`src/rtl/accelerator_dnc_pkg.sv`:
```
// Shared definitions for the DNC read-head interface parser.
// Contents:
//   parse_state_e - parser FSM states (IDLE, KEY, STRENGTH, GATE, MODE)
//   PI_WORDS      - read-mode words per head
//   ONE, ZERO     - Q32.32 fixed-point constants for the default word format
//   total_words() - number of interface words consumed for a given R'/W'
package accelerator_dnc_pkg;

    typedef enum logic [2:0] {
        IDLE     = 3'd0,
        KEY      = 3'd1,
        STRENGTH = 3'd2,
        GATE     = 3'd3,
        MODE     = 3'd4
    } parse_state_e;

    localparam int unsigned PI_WORDS = 32'd3;

    localparam logic signed [63:0] ONE  = 64'sh0000_0001_0000_0000;
    localparam logic signed [63:0] ZERO = 64'sd0;

    // Each head carries its key, one strength, one free gate and the mode words.
    function automatic logic [63:0] total_words(input logic [63:0] size_r,
                                                input logic [63:0] size_w);
        return size_r * (size_w + 64'(PI_WORDS) + 64'd2);
    endfunction

endpackage

```
`src/rtl/accelerator_fixed_clamp.sv`:
```
// Signed fixed-point range limiter (purely combinational).
// Ports:
//   value   in  DATA_SIZE  signed input word
//   clamped out DATA_SIZE  value limited to [LO, HI], or to [LO, +inf) when HAS_HI = 0
module accelerator_fixed_clamp #(
    parameter int                          DATA_SIZE = 64,
    parameter logic signed [DATA_SIZE-1:0] LO        = '0,
    parameter logic signed [DATA_SIZE-1:0] HI        = '0,
    parameter bit                          HAS_HI    = 1'b1
) (
    input  logic signed [DATA_SIZE-1:0] value,
    output logic signed [DATA_SIZE-1:0] clamped
);

    // Lower bound first, then the optional upper bound.
    always_comb begin
        if (value < LO) begin
            clamped = LO;
        end else if (HAS_HI && (value > HI)) begin
            clamped = HI;
        end else begin
            clamped = value;
        end
    end

endmodule

```
`src/rtl/accelerator_read_heads_parser.sv`:
```
// Demultiplexes the read-head section of the controller interface vector.
// Per head the serial stream holds W' key words, one strength, one free gate
// and PI_WORDS mode words; heads arrive in order 0..R'-1.
// Ports:
//   CLK, RST                         clock, synchronous active-high reset
//   START                            begin a parse (sampled in IDLE only)
//   READY / ERROR                    completion pulse / size-rejection pulse
//   SIZE_R_IN, SIZE_W_IN             heads in use (1..R), key length (1..W)
//   IFACE_IN_ENABLE, IFACE_IN        input word strobe and data
//   HEAD_OUT                         head index of the word being presented
//   K_OUT_I_ENABLE/K_ENABLE, K_OUT   key stream (I marks the first word)
//   BETA_OUT_ENABLE, BETA_OUT        strength, clamped to >= ONE
//   F_OUT_ENABLE, F_OUT              free gate, clamped to [0, ONE]
//   PI_OUT_I_ENABLE/P_ENABLE, PI_OUT mode stream (I marks the first word)
// All outputs are registered: a word accepted at edge n appears after edge n.
module accelerator_read_heads_parser
    import accelerator_dnc_pkg::*;
#(
    parameter int DATA_SIZE    = 64,
    parameter int CONTROL_SIZE = 64,
    parameter int FRACT_SIZE   = 32,
    parameter int R            = 4,
    parameter int W            = 64
) (
    input  logic                    CLK,
    input  logic                    RST,
    input  logic                    START,
    output logic                    READY,
    output logic                    ERROR,
    input  logic [CONTROL_SIZE-1:0] SIZE_R_IN,
    input  logic [CONTROL_SIZE-1:0] SIZE_W_IN,
    input  logic                    IFACE_IN_ENABLE,
    input  logic [DATA_SIZE-1:0]    IFACE_IN,
    output logic [CONTROL_SIZE-1:0] HEAD_OUT,
    output logic                    K_OUT_I_ENABLE,
    output logic                    K_OUT_K_ENABLE,
    output logic [DATA_SIZE-1:0]    K_OUT,
    output logic                    BETA_OUT_ENABLE,
    output logic [DATA_SIZE-1:0]    BETA_OUT,
    output logic                    F_OUT_ENABLE,
    output logic [DATA_SIZE-1:0]    F_OUT,
    output logic                    PI_OUT_I_ENABLE,
    output logic                    PI_OUT_P_ENABLE,
    output logic [DATA_SIZE-1:0]    PI_OUT
);

    localparam logic signed [DATA_SIZE-1:0] ONE_L  = {{(DATA_SIZE-1){1'b0}}, 1'b1} << FRACT_SIZE;
    localparam logic signed [DATA_SIZE-1:0] ZERO_L = DATA_SIZE'(ZERO);
    localparam logic [CONTROL_SIZE-1:0] CTRL_ZERO  = {CONTROL_SIZE{1'b0}};
    localparam logic [CONTROL_SIZE-1:0] CTRL_ONE   = {{(CONTROL_SIZE-1){1'b0}}, 1'b1};
    localparam logic [CONTROL_SIZE-1:0] PI_LAST    = CONTROL_SIZE'(PI_WORDS - 32'd1);

    parse_state_e state_r, state_s;
    logic [CONTROL_SIZE-1:0] head_r, head_s, word_r, word_s;
    logic [CONTROL_SIZE-1:0] size_r_r, size_r_s, size_w_r, size_w_s;

    logic sizes_ok_s, last_key_s, last_pi_s, last_head_s;
    logic signed [DATA_SIZE-1:0] iface_s, beta_clamped_s, f_clamped_s;

    logic ready_r, ready_s, error_r, error_s;
    logic [CONTROL_SIZE-1:0] head_out_r, head_out_s;
    logic k_i_r, k_i_s, k_k_r, k_k_s, beta_en_r, beta_en_s, f_en_r, f_en_s;
    logic pi_i_r, pi_i_s, pi_p_r, pi_p_s;
    logic [DATA_SIZE-1:0] k_r, k_s, beta_r, beta_s, f_r, f_s, pi_r, pi_s;

    assign iface_s     = IFACE_IN;
    assign sizes_ok_s  = (SIZE_R_IN != CTRL_ZERO) && (SIZE_R_IN <= CONTROL_SIZE'(R)) &&
                         (SIZE_W_IN != CTRL_ZERO) && (SIZE_W_IN <= CONTROL_SIZE'(W));
    // Group boundaries compare against the sizes latched at START only.
    assign last_key_s  = (word_r == (size_w_r - CTRL_ONE));
    assign last_pi_s   = (word_r == PI_LAST);
    assign last_head_s = (head_r == (size_r_r - CTRL_ONE));

    accelerator_fixed_clamp #(
        .DATA_SIZE(DATA_SIZE), .LO(ONE_L), .HI(ONE_L), .HAS_HI(1'b0)
    ) u_beta_clamp (
        .value(iface_s), .clamped(beta_clamped_s)
    );

    accelerator_fixed_clamp #(
        .DATA_SIZE(DATA_SIZE), .LO(ZERO_L), .HI(ONE_L), .HAS_HI(1'b1)
    ) u_f_clamp (
        .value(iface_s), .clamped(f_clamped_s)
    );

    // FSM state, counters and latched sizes.
    always_ff @(posedge CLK) begin
        if (RST) begin
            state_r  <= IDLE;
            head_r   <= CTRL_ZERO;
            word_r   <= CTRL_ZERO;
            size_r_r <= CTRL_ZERO;
            size_w_r <= CTRL_ZERO;
        end else begin
            state_r  <= state_s;
            head_r   <= head_s;
            word_r   <= word_s;
            size_r_r <= size_r_s;
            size_w_r <= size_w_s;
        end
    end

    // Next-state logic; every non-idle transition waits for an accepted word.
    always_comb begin
        state_s  = state_r;
        head_s   = head_r;
        word_s   = word_r;
        size_r_s = size_r_r;
        size_w_s = size_w_r;
        case (state_r)
            IDLE: begin
                if (START && sizes_ok_s) begin
                    size_r_s = SIZE_R_IN;
                    size_w_s = SIZE_W_IN;
                    head_s   = CTRL_ZERO;
                    word_s   = CTRL_ZERO;
                    state_s  = KEY;
                end else begin
                    state_s = IDLE;
                end
            end
            KEY: begin
                if (IFACE_IN_ENABLE && last_key_s) begin
                    word_s  = CTRL_ZERO;
                    state_s = STRENGTH;
                end else if (IFACE_IN_ENABLE) begin
                    word_s = word_r + CTRL_ONE;
                end else begin
                    word_s = word_r;
                end
            end
            STRENGTH: begin
                if (IFACE_IN_ENABLE) begin
                    state_s = GATE;
                end else begin
                    state_s = STRENGTH;
                end
            end
            GATE: begin
                if (IFACE_IN_ENABLE) begin
                    state_s = MODE;
                end else begin
                    state_s = GATE;
                end
            end
            MODE: begin
                if (IFACE_IN_ENABLE && last_pi_s) begin
                    word_s = CTRL_ZERO;
                    if (last_head_s) begin
                        state_s = IDLE;
                    end else begin
                        head_s  = head_r + CTRL_ONE;
                        state_s = KEY;
                    end
                end else if (IFACE_IN_ENABLE) begin
                    word_s = word_r + CTRL_ONE;
                end else begin
                    word_s = word_r;
                end
            end
            default: begin
                state_s = IDLE;
            end
        endcase
    end

    // Output decode: enables default low, data holds its last value.
    always_comb begin
        ready_s    = 1'b0;
        error_s    = 1'b0;
        head_out_s = head_out_r;
        k_i_s      = 1'b0;
        k_k_s      = 1'b0;
        k_s        = k_r;
        beta_en_s  = 1'b0;
        beta_s     = beta_r;
        f_en_s     = 1'b0;
        f_s        = f_r;
        pi_i_s     = 1'b0;
        pi_p_s     = 1'b0;
        pi_s       = pi_r;
        case (state_r)
            IDLE: begin
                if (START && !sizes_ok_s) begin
                    ready_s = 1'b1;
                    error_s = 1'b1;
                end else begin
                    ready_s = 1'b0;
                end
            end
            KEY: begin
                if (IFACE_IN_ENABLE) begin
                    head_out_s = head_r;
                    k_k_s      = 1'b1;
                    k_i_s      = (word_r == CTRL_ZERO);
                    k_s        = IFACE_IN;
                end else begin
                    k_k_s = 1'b0;
                end
            end
            STRENGTH: begin
                if (IFACE_IN_ENABLE) begin
                    head_out_s = head_r;
                    beta_en_s  = 1'b1;
                    beta_s     = beta_clamped_s;
                end else begin
                    beta_en_s = 1'b0;
                end
            end
            GATE: begin
                if (IFACE_IN_ENABLE) begin
                    head_out_s = head_r;
                    f_en_s     = 1'b1;
                    f_s        = f_clamped_s;
                end else begin
                    f_en_s = 1'b0;
                end
            end
            MODE: begin
                if (IFACE_IN_ENABLE) begin
                    head_out_s = head_r;
                    pi_p_s     = 1'b1;
                    pi_i_s     = (word_r == CTRL_ZERO);
                    pi_s       = IFACE_IN;
                    ready_s    = last_pi_s && last_head_s;
                end else begin
                    pi_p_s = 1'b0;
                end
            end
            default: begin
                ready_s = 1'b0;
            end
        endcase
    end

    // Output registers.
    always_ff @(posedge CLK) begin
        if (RST) begin
            ready_r    <= 1'b0;
            error_r    <= 1'b0;
            head_out_r <= CTRL_ZERO;
            k_i_r      <= 1'b0;
            k_k_r      <= 1'b0;
            k_r        <= {DATA_SIZE{1'b0}};
            beta_en_r  <= 1'b0;
            beta_r     <= {DATA_SIZE{1'b0}};
            f_en_r     <= 1'b0;
            f_r        <= {DATA_SIZE{1'b0}};
            pi_i_r     <= 1'b0;
            pi_p_r     <= 1'b0;
            pi_r       <= {DATA_SIZE{1'b0}};
        end else begin
            ready_r    <= ready_s;
            error_r    <= error_s;
            head_out_r <= head_out_s;
            k_i_r      <= k_i_s;
            k_k_r      <= k_k_s;
            k_r        <= k_s;
            beta_en_r  <= beta_en_s;
            beta_r     <= beta_s;
            f_en_r     <= f_en_s;
            f_r        <= f_s;
            pi_i_r     <= pi_i_s;
            pi_p_r     <= pi_p_s;
            pi_r       <= pi_s;
        end
    end

    assign READY           = ready_r;
    assign ERROR           = error_r;
    assign HEAD_OUT        = head_out_r;
    assign K_OUT_I_ENABLE  = k_i_r;
    assign K_OUT_K_ENABLE  = k_k_r;
    assign K_OUT           = k_r;
    assign BETA_OUT_ENABLE = beta_en_r;
    assign BETA_OUT        = beta_r;
    assign F_OUT_ENABLE    = f_en_r;
    assign F_OUT           = f_r;
    assign PI_OUT_I_ENABLE = pi_i_r;
    assign PI_OUT_P_ENABLE = pi_p_r;
    assign PI_OUT          = pi_r;

endmodule

```
`config.mk`:
```
export PLATFORM = asap7
export DESIGN_NAME = accelerator_read_heads_parser
export DESIGN_NICKNAME = d
export VERILOG_FILES = /design/src/rtl/accelerator_dnc_pkg.sv /design/src/rtl/accelerator_fixed_clamp.sv /design/src/rtl/accelerator_read_heads_parser.sv
export SDC_FILE = /design/constraint.sdc
export NUM_CORES = 1
export LEC_CHECK = 0
export BUFFER_PORTS_ARGS = -buffer_cell BUFx2_ASAP7_75t_R
export CAP_MARGIN = 20
export CORE_MARGIN = 1
export CORE_UTILIZATION = 30
export CORNER = BC
export DETAILED_ROUTE_END_ITERATION = 10
export PLACE_DENSITY = 0.57
export SLEW_MARGIN = 20
export SYNTH_ARGS = -nofsm -noshare
export SYNTH_HDL_FRONTEND = slang
export SYNTH_SLANG_ARGS = --single-unit
export TNS_END_PERCENT = 100
```
`constraint.sdc`:
```
# times in ps, capacitances in fF
create_clock -name CLK -period 980 [get_ports CLK]
set_clock_uncertainty 20 [all_clocks]
set_input_delay 196 -clock CLK [delete_from_list [all_inputs] [get_ports CLK]]
set_output_delay 196 -clock CLK [all_outputs]
set_load 10 [all_outputs]
```
# Word-level counts from Yosys, hierarchy flattened
# Index checks and enable logic that the tools add are counted.
dict set report classes {
  n_reduce_logical 30
  bitwise_logic 5
  muxes 23
  addsub 4
  eq_ne 11
  n_lt_le_gt_ge 5
}
# operator count
set op_table {}
lappend op_table {{two-way mux 64 bit} 9}
lappend op_table {{case mux 64 bit (3 select lines)} 1}
lappend op_table {{adder 64 x 1 -> 64 bit (second input constant)} 2}
lappend op_table {{equality test 64 bit} 2}
lappend op_table {{case mux 64 bit (2 select lines)} 1}
lappend op_table {{nonzero test 64 bit} 2}
lappend op_table {{subtractor 64 x 1 -> 64 bit (second input constant)} 2}
lappend op_table {{equality test 64 x 2 -> 1 bit (second input constant)} 1}
lappend op_table {{> comparator 64 x 34 -> 1 bit (second input constant)} 1}
lappend op_table {{less-or-equal comparator 64 x 3 -> 1 bit (second input constant)} 1}
lappend op_table {{less-or-equal comparator 64 x 7 -> 1 bit (second input constant)} 1}
lappend op_table {{logical NOT 64 bit} 1}
lappend op_table {{less-than comparator 64 x 1 -> 1 bit (second input constant)} 1}
lappend op_table {{less-than comparator 64 x 34 -> 1 bit (second input constant)} 1}
lappend op_table {{AND reduction 2 bit} 8}
lappend op_table {{case mux 3 bit (5 select lines)} 1}
lappend op_table {{OR reduction 2 bit} 5}
lappend op_table {{two-way mux 3 bit} 3}
lappend op_table {{logical AND 1 bit} 8}
lappend op_table {{inequality test 2 bit (second input constant)} 4}
lappend op_table {{two-way mux 1 bit} 7}
lappend op_table {{equality test 3 x 2 -> 1 bit (second input constant)} 2}
lappend op_table {{inverter 1 bit} 5}
lappend op_table {{AND reduction 4 bit} 1}
lappend op_table {{8 further kinds} 8}
dict set report word_totals {
  register_bits 587
  output_inout_bits 328
  elab_cells 96
  inputBits 196
}

# Depth between registers and ports, before layout
# Gate-level depths: netlist of run 1.
dict set report logic_depth {
  word_depth 8
  ltp_mapped 17
}

# Hierarchy
# From an unflattened synthesis of run 1, not the netlist that was laid out.
dict set report unflattened {
  cells_unflattened 3701
  hier_area_um2 464.665
}
# module seq_area_each_um2 n_inst cells_each area_each_um2
set by_module_without_submodules {}
lappend by_module_without_submodules {accelerator_read_heads_parser 171.169 1 3519 447.256}
lappend by_module_without_submodules {{accelerator_fixed_clamp (u_f_clamp)} 0.000 1 97 9.302}
lappend by_module_without_submodules {{accelerator_fixed_clamp (u_beta_clamp)} 0.000 1 85 8.106}

# Least setup slack after synthesis of run 1
# No wires, ideal clock.
dict set report synth_timing {
  kind {input-to-reg}
  startpoint {in IFACE_IN_ENABLE}
  endpoint {reg word_r[59]}
  path_stages 11
  n_path_buf 0
  t_arrival_ps 498.0
  path_slack_ps 447.0
  setup_time_ps 15.0
  required_time_ps 945.0
  cell_sequence {INVx1 > OR3x1 > OR3x1 > OR5x1 > OR4x1 > OR5x1 > OR5x1 > INVx1 > AND5x1 > AND4x1 > AO21x2}
}
dict set report synth_via {
  elab_chain_cells 3
}
# element line_no
set synth_lines {}
lappend synth_lines {{start, declared} accelerator_read_heads_parser.sv:32} ;# input logic IFACE_IN_ENABLE,
lappend synth_lines {{two-way mux 64 bit (tied with other cells)} -}
lappend synth_lines {{two-way mux 64 bit, on equally long branches} {accelerator_read_heads_parser.sv:147, accelerator_read_heads_parser.sv:123}}
lappend synth_lines {{case mux 64 bit (3 select lines) *} accelerator_read_heads_parser.sv:110} ;# case (state_r)
lappend synth_lines {{end signal, assigned} accelerator_read_heads_parser.sv:97} ;# word_r <= word_s;
lappend synth_lines {{end, declared} accelerator_read_heads_parser.sv:54} ;# logic [CONTROL_SIZE-1:0] head_r, head_s, word_r, word_s;
# Every way passes the cells marked *; elsewhere a longest branch is shown, timed or not.
# A chain may end at the register's enable or synchronous reset.

# Worst setup path in the final report of run 1
dict set report layout_timing {
  startpoint {reg size_r_r[1]}
  endpoint {reg head_r[25]}
}
dict set report layout_via {
  elab_chain_cells 4
}
# element line_no
set layout_lines {}
lappend layout_lines {{start, declared} accelerator_read_heads_parser.sv:55} ;# logic [CONTROL_SIZE-1:0] size_r_r, size_r_s, size_w_r, size_w_s;
lappend layout_lines {{start signal, assigned} accelerator_read_heads_parser.sv:98} ;# size_r_r <= size_r_s;
lappend layout_lines {{subtractor 64 x 1 -> 64 bit} accelerator_read_heads_parser.sv:72} ;# assign last_head_s = (head_r == (size_r_r - CTRL_ONE));
lappend layout_lines {{equality test 64 bit} accelerator_read_heads_parser.sv:72}
lappend layout_lines {{inequality test 2 bit (no source line)} -}
lappend layout_lines {{AND reduction 4 bit (no source line)} -}
lappend layout_lines {{end signal, assigned} accelerator_read_heads_parser.sv:96} ;# head_r <= head_s;
lappend layout_lines {{end, declared} accelerator_read_heads_parser.sv:54}
# Every way passes these cells.

==> results summary, run 1 <==
The run finished with clean final reports. Of all cell types, the one taking the most synthesized area is DFFHQNx1_ASAP7_75t_R. The HPWL reported at the end of detailed placement came out at 9.63 mm.

The count of mapped cells out of synthesis is 3339. The starting utilization of the core area came out at 0.302. Using the TritonRoute via totals, the vias-per-cell ratio works out to 8.18. The DRC marker count from the first detailed-route iteration came out at 884. For this run, the number of Yosys warnings is 1. The cell total after placement is 3947.

The post-synthesis register bit count is 555. Of the cells placed in the final design, the portion with a size suffix greater than 1 is 0.324. The max-cap check violation count came out at 0.

Summed over all layers, the global routing overflow is 0. The worst min-delay path category is flip-flop to flip-flop. For this block, the via count after detailed routing is 32700. The number of H-tree levels is 1. The number of nets at the end of the flow came out at 3830. The final routed wire length divided by cell count is 3.19 µm. The number of placement rows is 138. The final RePlAce weighted congestion is 0.610.

The remaining design rule violation count came out at 0. The sort of element at the end of the critical path is a flip-flop. The final number of setup-violating endpoints came out at 0. Of all nets on the critical path, the largest fanout is 32. The total die area came out at 1560 µm². During placement, the flow inserted port buffers numbering 491.

The post-route fraction of the period consumed by the critical path came out at 0.669. The critical path goes through AND4x1 -> AND4x1 -> AND5x1 -> XNOR2x2 -> AND2x2 -> OR5x1 -> OR4x1 -> OR5x1 -> NAND2x1 -> OA211x2 -> AO21x1. The number of buffers created by CTS is 31. The overall track demand over capacity in global routing is 0.0932. The number of hold-slack violations in the final timing report came to 0. The clock insertion delay at the later pin of the skew report came out at 84 ps. The cell area after technology mapping came out at 421 µm². The wire length of the first global-routing pass came out at 18.0 mm. The worst path arrival time came out at 706 ps. Headroom to the max-slew limit came out at 0.120. The total length of routed wires came out at 12.8 mm. The number of sinks on the clock net is 555. The time the final worst path needs with I/O delays and setup came out at 656 ps. Hold repair after CTS inserted 0 buffers. The post-CTS clock slew at the launch and capture registers of the worst setup and hold paths is 16 ps.

STA classifies the critical path startpoint as a flip-flop. The mean instance size in the synthesized netlist is 0.126 µm². The maximum vdd drop came out at 2070 µV. The power per cell area is 3570 nW/µm². The area of the core is 1390 µm². The post-synthesis sequential area ratio is 0.384. The die height came out at 39.5 µm.

The top-area cell type share of the netlist area is 0.384. TritonCTS built the clock tree. The XOR/XNOR share of the synthesized area came out at 0.0681. The setup TNS came out at 0 ps.

The leakage power of the design is 313 nW. Of the total synthesized cell area, the portion taken by full adders, half adders and majority gates is 0. The number of distinct library cells after synthesis is 42. The achievable clock frequency came out at 1530 MHz. Grouping stages by cell kind, the critical path spends the most delay in simple AND/OR/NAND/NOR gates. Measured along the x axis, the die boundary spans 39.5 µm.

After synthesis, the largest family of logic cells by area is simple AND/OR/NAND/NOR gates. Setup repair after global routing left no endpoint under its margin. The antenna diode count came out at 0. The first-pass iteration count of the detailed router came out at 4.

The cell with the most instances after synthesis is DFFHQNx1_ASAP7_75t_R. The final-report max-slew violation count was 0. Post-CTS repair changed the size of 0 cells. The area overhead of the layout relative to synthesis is 10.5%. For this run, the number of standard cells in the final layout without fillers is 4004.

The number of global-route vias before repair is 28300. The count of nets left with antenna violations once routing finished came out at 0. Together, buffers and inverters on the worst path number 0. The highest cell delay on the worst timing path came out at 119 ps. The filler cells instantiated in the layout total 6503. Among all flip-flop cells after synthesis, the most frequent one is DFFHQNx1_ASAP7_75t_R. After synthesis, the most frequently instantiated cells are 555 x DFFHQNx1_ASAP7_75t_R, 470 x INVx1_ASAP7_75t_R, 250 x BUFx2_ASAP7_75t_R. The compound-cell area share of the yosys netlist is 0.187.

The critical path is of the flip-flop to flip-flop type. The clock root buffer is BUFx8_ASAP7_75t_R. The largest individual stage delay along the critical path comes from the cell NAND2x1_ASAP7_75t_R. The transition time of the tightest slew-check pin is 282 ps.

The largest net degree at the start of global routing came out at 77. In the post-synthesis netlist, the biggest area contributors are DFFHQNx1_ASAP7_75t_R 38%, OA211x2_ASAP7_75t_R 6.2%, INVx1_ASAP7_75t_R 4.9%. STA puts the critical path data required time at 1031 ps.

The async set-reset flop share out of synthesis is 0. For this design the top-level I/O count stands at 524. The simple-gate area share of the yosys netlist is 0.263. The number of setup buffers added after CTS is 0. The clock passes through at most 3 buffers.
==> worst reg2reg max path: cells and delay by family, from the launching register on <==
| family | cells | stage delay (ps) |
|---|---|---|
| and+or+nand+nor | 8 | 473 |
| AOI/OAI and AO/OA | 2 | 71 |
| DFF | 1 | 55 |
| xor gates and xnor gates | 1 | 27 |
==> layout by cell type, fill, tap and decap left out, types with 39 or more instances in the layout <==
master                count
AND2x2_ASAP7_75t_R      102
AND3x1_ASAP7_75t_R      117
AND4x1_ASAP7_75t_R      166
AND5x1_ASAP7_75t_R       49
AO21x1_ASAP7_75t_R      160
AO32x1_ASAP7_75t_R       70
BUFx2_ASAP7_75t_R       498
DFFHQNx1_ASAP7_75t_R    555
INVx1_ASAP7_75t_R       469
NAND2x1_ASAP7_75t_R     201
NOR2x1_ASAP7_75t_R      171
OA211x2_ASAP7_75t_R     223
OA21x2_ASAP7_75t_R       53
OAI21x1_ASAP7_75t_R      82
OR2x2_ASAP7_75t_R        39
OR3x1_ASAP7_75t_R       103
OR4x1_ASAP7_75t_R       122
OR5x1_ASAP7_75t_R        48
XNOR2x2_ASAP7_75t_R     115
XOR2x2_ASAP7_75t_R       64
==> final cells by class <==
type | instances | area (µm²) | share of cell area
well taps | 346 | 10.1 | 0.0217
inverters | 470 | 20.6 | 0.0442
clock inverters | 6 | 1.33 | 0.00285
clock buffers | 51 | 13.9 | 0.0299
multi-input cells | 2036 | 218 | 0.469
repair buffers | 508 | 37.9 | 0.0815
tie cells | 32 | 1.40 | 0.00301
flip-flops and latches | 555 | 162 | 0.348
==> cell families (layout without fill, tap and decap cells) <==
family / count (synthesis) / in the layout
other: 1 / 32
DFF: 555 / 555
xor gates and xnor gates: 179 / 179
buffers and inverters: 747 / 1035
AOI/OAI and AO/OA: 704 / 704
and+or+nand+nor: 1153 / 1153
==> final timing paths <==
check / to / from / slack, ps / depth (start not counted)
worst max-delay path: head_r[25] / size_r_r[1] / 324 / 11
worst min-delay path: size_r_r[63] / size_r_r[63] / 19 / 1
worst max register to register: head_r[25] / size_r_r[1] / 324 / 11
worst min register to register: size_r_r[63] / size_r_r[63] / 19 / 1
==> state kept, by name, indices dropped and copies added, names as in the netlist, 63 cells and up <==
signal / count
BETA_OUT: 63
HEAD_OUT: 64
K_OUT: 64
PI_OUT: 64
head_r: 64
size_r_r: 64
size_w_r: 64
word_r: 64
==> routing by layer <==
metal  routed length [µm]  vias up  GRT usage
M5                    529       10     0.0244
M4                   1440      367     0.0339
M7                      0        -          0
M2                   5180    18100      0.227
M3                   5640     2138      0.172
M6                      2        0          0
M1                      -    12100          -
==> power breakdown <==
group          internal (mW)  leakage [nW]  switching (mW)  total, mW
logic                 0.0246           207          0.0503     0.0751
registers              0.853          91.6        0.000683      0.853
clock network          0.410          14.4           0.325      0.735
total                   1.29           313           0.376       1.66
==> per-stage QoR <==
stage | utilization | area [µm²] | hold slack (ps) | setup WS, ps | power [mW]
after floorplan | - | 423 | 17.4 | 447 | 0.928
after global placement | 0.322 | 449 | 18.5 | 329 | 0.957
after detailed placement | 0.323 | 450 | 18.8 | 329 | 0.958
after CTS | 0.334 | 465 | 19.4 | 349 | 1.67
after global routing | 0.334 | 465 | 20.0 | 320 | 1.70
final | 0.334 | 465 | 19.3 | 324 | 1.66
(Power assumes the default switching activity.)
==> run 2, diff against run 1 <==
- ABC_AREA: default -> 1
- clock period: 980 -> 680 ps (I/O delays scaled with it)
==> results summary, run 2 <==
The area after detailed placement is 522 µm² (+16%). The post-CTS clock slew at the launch and capture registers of the worst setup and hold paths is 17 ps (about the same). The switching power share of the total came to 0.242 (+0.0158). The wire length of the first global-routing pass is 21.2 mm (+18%). The final RePlAce weighted congestion came out at 0.614 (+0.69%). The count of vias placed by the detailed router was 37200 (+14%). The amount of wire on M3 after detailed routing came out at 7.12 mm (+26%). The final-layout fill cell count came out at 7892 (+21%).

The antenna diode count is 0 (unchanged). The transition time of the tightest slew-check pin is 229 ps (-52.6 ps). The start-to-end type of the worst setup path is flip-flop to flip-flop. The async set-reset flop share out of synthesis was 0 (unchanged). The cell area after technology mapping came out at 491 µm² (+16%). The clock tree from TritonCTS is built. The maximum fanout encountered on the critical timing path came out at 33 (+3.1%).

The number of buffers created by CTS came out at 31 (unchanged). The area overhead of the layout relative to synthesis is 9.43%. The worst path arrival time is 533 ps (-173 ps). The most common cell after layout, fill and taps aside is INVx1_ASAP7_75t_R. The number of I/O pins is 524 (unchanged).

After synthesis, the cell types taking the most area are DFFHQNx1_ASAP7_75t_R 33%, NAND2x1_ASAP7_75t_R 8.1%, OA21x2_ASAP7_75t_R 7.7%. The library cells used most frequently in the layout, excluding fill and tap cells, are 706 x INVx1_ASAP7_75t_R, 555 x DFFHQNx1_ASAP7_75t_R, 493 x BUFx2_ASAP7_75t_R, 452 x NAND2x1_ASAP7_75t_R, 396 x NOR2x1_ASAP7_75t_R. The mean instance size in the synthesized netlist was 0.118 µm² (-6.6%). For this run, the leading register cell type out of synthesis is DFFHQNx1_ASAP7_75t_R. The post-synthesis sequential area ratio came out at 0.330 (-0.0544). The number of sinks on the clock net came out at 555 (unchanged).

The global route total overflow came out at 0 (unchanged). The total length of routed wires came out at 15.1 mm (+18%). The area of the core came out at 1620 µm² (+17%).

The number of distinct library cells after synthesis is 37 (-12%). The setup TNS is 0 ps (unchanged). The number of global-route vias before repair came out at 32700 (+16%). The max-cap check violation count is 0 (unchanged). The maximum vdd drop came to 2340 µV (+13%). The final number of setup-violating endpoints came to 0 (unchanged).

The tightest min-delay check is of the flip-flop to flip-flop type. The post-synthesis register bit count is 555 (unchanged). The M2 wire length is 5.96 mm (+15%).

The number of setup buffers added after CTS is 0 (unchanged). The worst setup path is launched from a flip-flop. The worst-case setup margin in the final layout came to 203 ps (-121 ps). The power spent charging and discharging nets is 0.576 mW (+53%).

The total die area is 1800 µm² (+16%). The total area of multi-input combinational cells is 278 µm² (+27%). The starting utilization of the core area is 0.302 (about the same). The time the final worst path needs with I/O delays and setup came out at 477 ps (-179 ps).

The sequential share of power came out at 0.515 (+0.002). The number of H-tree levels is 1 (unchanged). The post-layout total power is 2.38 mW (+43%). The number of routed nets with antenna violations is 0 (unchanged). The number of hold-slack violations in the final timing report was 0 (unchanged). Of all cell types, the one taking the most synthesized area is DFFHQNx1_ASAP7_75t_R.

The clock network fraction of total power came out at 0.435 (-0.007). The number of nets at the end of the flow came out at 4686 (+22%). The count of mapped cells out of synthesis is 4163 (+25%). The remaining design rule violation count came out at 0 (unchanged). The overall track demand over capacity in global routing is 0.0965 (+0.00335).

The worst-case headroom to the max-slew limit came out at 0.284 (+0.164). Setup repair after global routing left no endpoint under its margin. The final-report max-slew violation count came out at 0 (unchanged). The combinational fraction of design power came out at 0.050 (+0.005). The count of hold buffers inserted by post-cts repair is 0 (unchanged). The top-area cell type share of the netlist area came out at 0.330 (-0.0544).

The HPWL reported at the end of detailed placement came out at 11.7 mm (+22%). The design internal power is 1.81 mW (+40%). The cell total after placement came out at 4827 (+22%). The DRC marker count from the first detailed-route iteration came out at 577 (-35%). The number of placement rows is 149 (+8.0%). The clock insertion delay at the later pin of the skew report was 88 ps (+3 ps). The count of warnings emitted by yosys is 1 (unchanged). The final non-filler cell total came out at 4887 (+22%). The setup slack after placement came to 154 ps (-175 ps).

The total of buffers placed on input and output ports is 491 (unchanged). The run finished with clean final reports. The largest net degree at the start of global routing came out at 120 (+56%). The post-detailed-route via-to-cell ratio is 7.61 (-6.9%). The final routed wire length divided by cell count was 3.10 µm (-3.0%). The fraction of final layout cells sized beyond drive strength 1 is 0.300 (-0.0242). Sorting the synthesized cells by how often they occur yields 710 x INVx1_ASAP7_75t_R, 555 x DFFHQNx1_ASAP7_75t_R, 452 x NAND2x1_ASAP7_75t_R. The power per cell area is 4430 nW/µm² (+24%). The routed length on M4 is 1.61 mm (+12%). The sequential cell area is 162 µm² (unchanged). The post-route fraction of the period consumed by the critical path came to 0.701 (+0.0322).

The worst path required time is 736 ps (-294 ps). The leakage power of the design came to 368 nW (+18%). The die height came out at 42.5 µm (+7.5%). The die span in x is 42.5 µm (+7.5%). The deepest clock path buffer count is 3 (unchanged). STA classifies the critical path endpoint as a flip-flop. The post-cts gate resize count is 0 (unchanged). The tree is rooted in a BUFx8_ASAP7_75t_R. The summed area of non-filler cells in the final layout is 537 µm² (+15%).

The cell with the most instances after synthesis is INVx1_ASAP7_75t_R. The first-pass iteration count of the detailed router is 4 (unchanged). The achievable clock frequency is 2100 MHz (+38%).
## run 2: cell types whose count changed after synthesis, moves of 70 or more
cell                 delta
AND3x1_ASAP7_75t_R    +189
OA21x2_ASAP7_75t_R    +315
NOR2x1_ASAP7_75t_R    +227
AO21x1_ASAP7_75t_R    -113
XNOR2x2_ASAP7_75t_R    -70
XOR2x2_ASAP7_75t_R    +122
OA211x2_ASAP7_75t_R   -151
OR3x1_ASAP7_75t_R      -95
NAND2x1_ASAP7_75t_R   +249
INVx1_ASAP7_75t_R     +240
AOI21x1_ASAP7_75t_R   +108
AND4x1_ASAP7_75t_R    -102
## run 2: worst max-delay path: stages (launching register included)
cell and delay, ps:
DFFHQNx1_ASAP7_75t_R 54, INVx1_ASAP7_75t_R 23, AND3x1_ASAP7_75t_R 24, BUFx3_ASAP7_75t_R 44
NOR2x1_ASAP7_75t_R 20, INVx1_ASAP7_75t_R 82, NOR2x2_ASAP7_75t_R 95, BUFx6f_ASAP7_75t_R 44
NAND2x1_ASAP7_75t_R 21, AOI21x1_ASAP7_75t_R 10
## run 2: layer usage
layer	GRT usage	up-vias	share of wire
M5	0.0165	2	0.030
M2	0.220	20600	0.39
M6	0.000548	0	0.00059
M4	0.0415	343	0.11
M7	0	-	0
M3	0.193	2150	0.47
M1	-	14100	-
## run 2: cell families after synthesis
family                 count (synthesis)  synth area share
buffers and inverters                972             0.104
flip-flops                           555             0.330
XOR/XNOR                             231            0.0755
other                                  1         0.0000891
AND/OR/NAND/NOR                     1536             0.296
AO/OA/AOI/OAI                        868             0.196
## run 2: through the flow
stage,hold WS [ps],utilization
2_1_floorplan,20.2,-
3_3_place_gp,22.7,0.322
3_5_place_dp,22.9,0.322
4_1_cts,23.2,0.330
5_1_grt,24.6,0.331
6_report,22.8,0.331
## run 2: final cells by class
type / count / area share
Sequential cell: 555 / 0.301
Timing Repair Buffer: 524 / 0.0741
Inverter: 711 / 0.0581
Clock buffer: 43 / 0.0233
Multi-Input combinational cell: 2635 / 0.518
Clock inverter: 14 / 0.00244
Tap cell: 373 / 0.0202
Tie cell: 32 / 0.00261
## run 2: final timing paths
kind	start	endpoint	slack [ps]	depth (start not counted)
worst min-delay path	head_r[25]	head_r[25]	23	1
worst max-delay path	state_r[2]	word_r[11]	203	9
worst max register to register	state_r[2]	word_r[11]	203	9
worst min register to register	head_r[25]	head_r[25]	23	1
## run 2: power by group through the flow
stage / Clock, mW / Combinational [mW] / Sequential [mW]
finish: 1.04 / 0.119 / 1.23
global route: 1.08 / 0.124 / 1.23
CTS: 1.05 / 0.118 / 1.23
detailed placement: 0 / 0.118 / 1.27
global placement: 0 / 0.118 / 1.27
floorplan: 0 / 0.0672 / 1.27
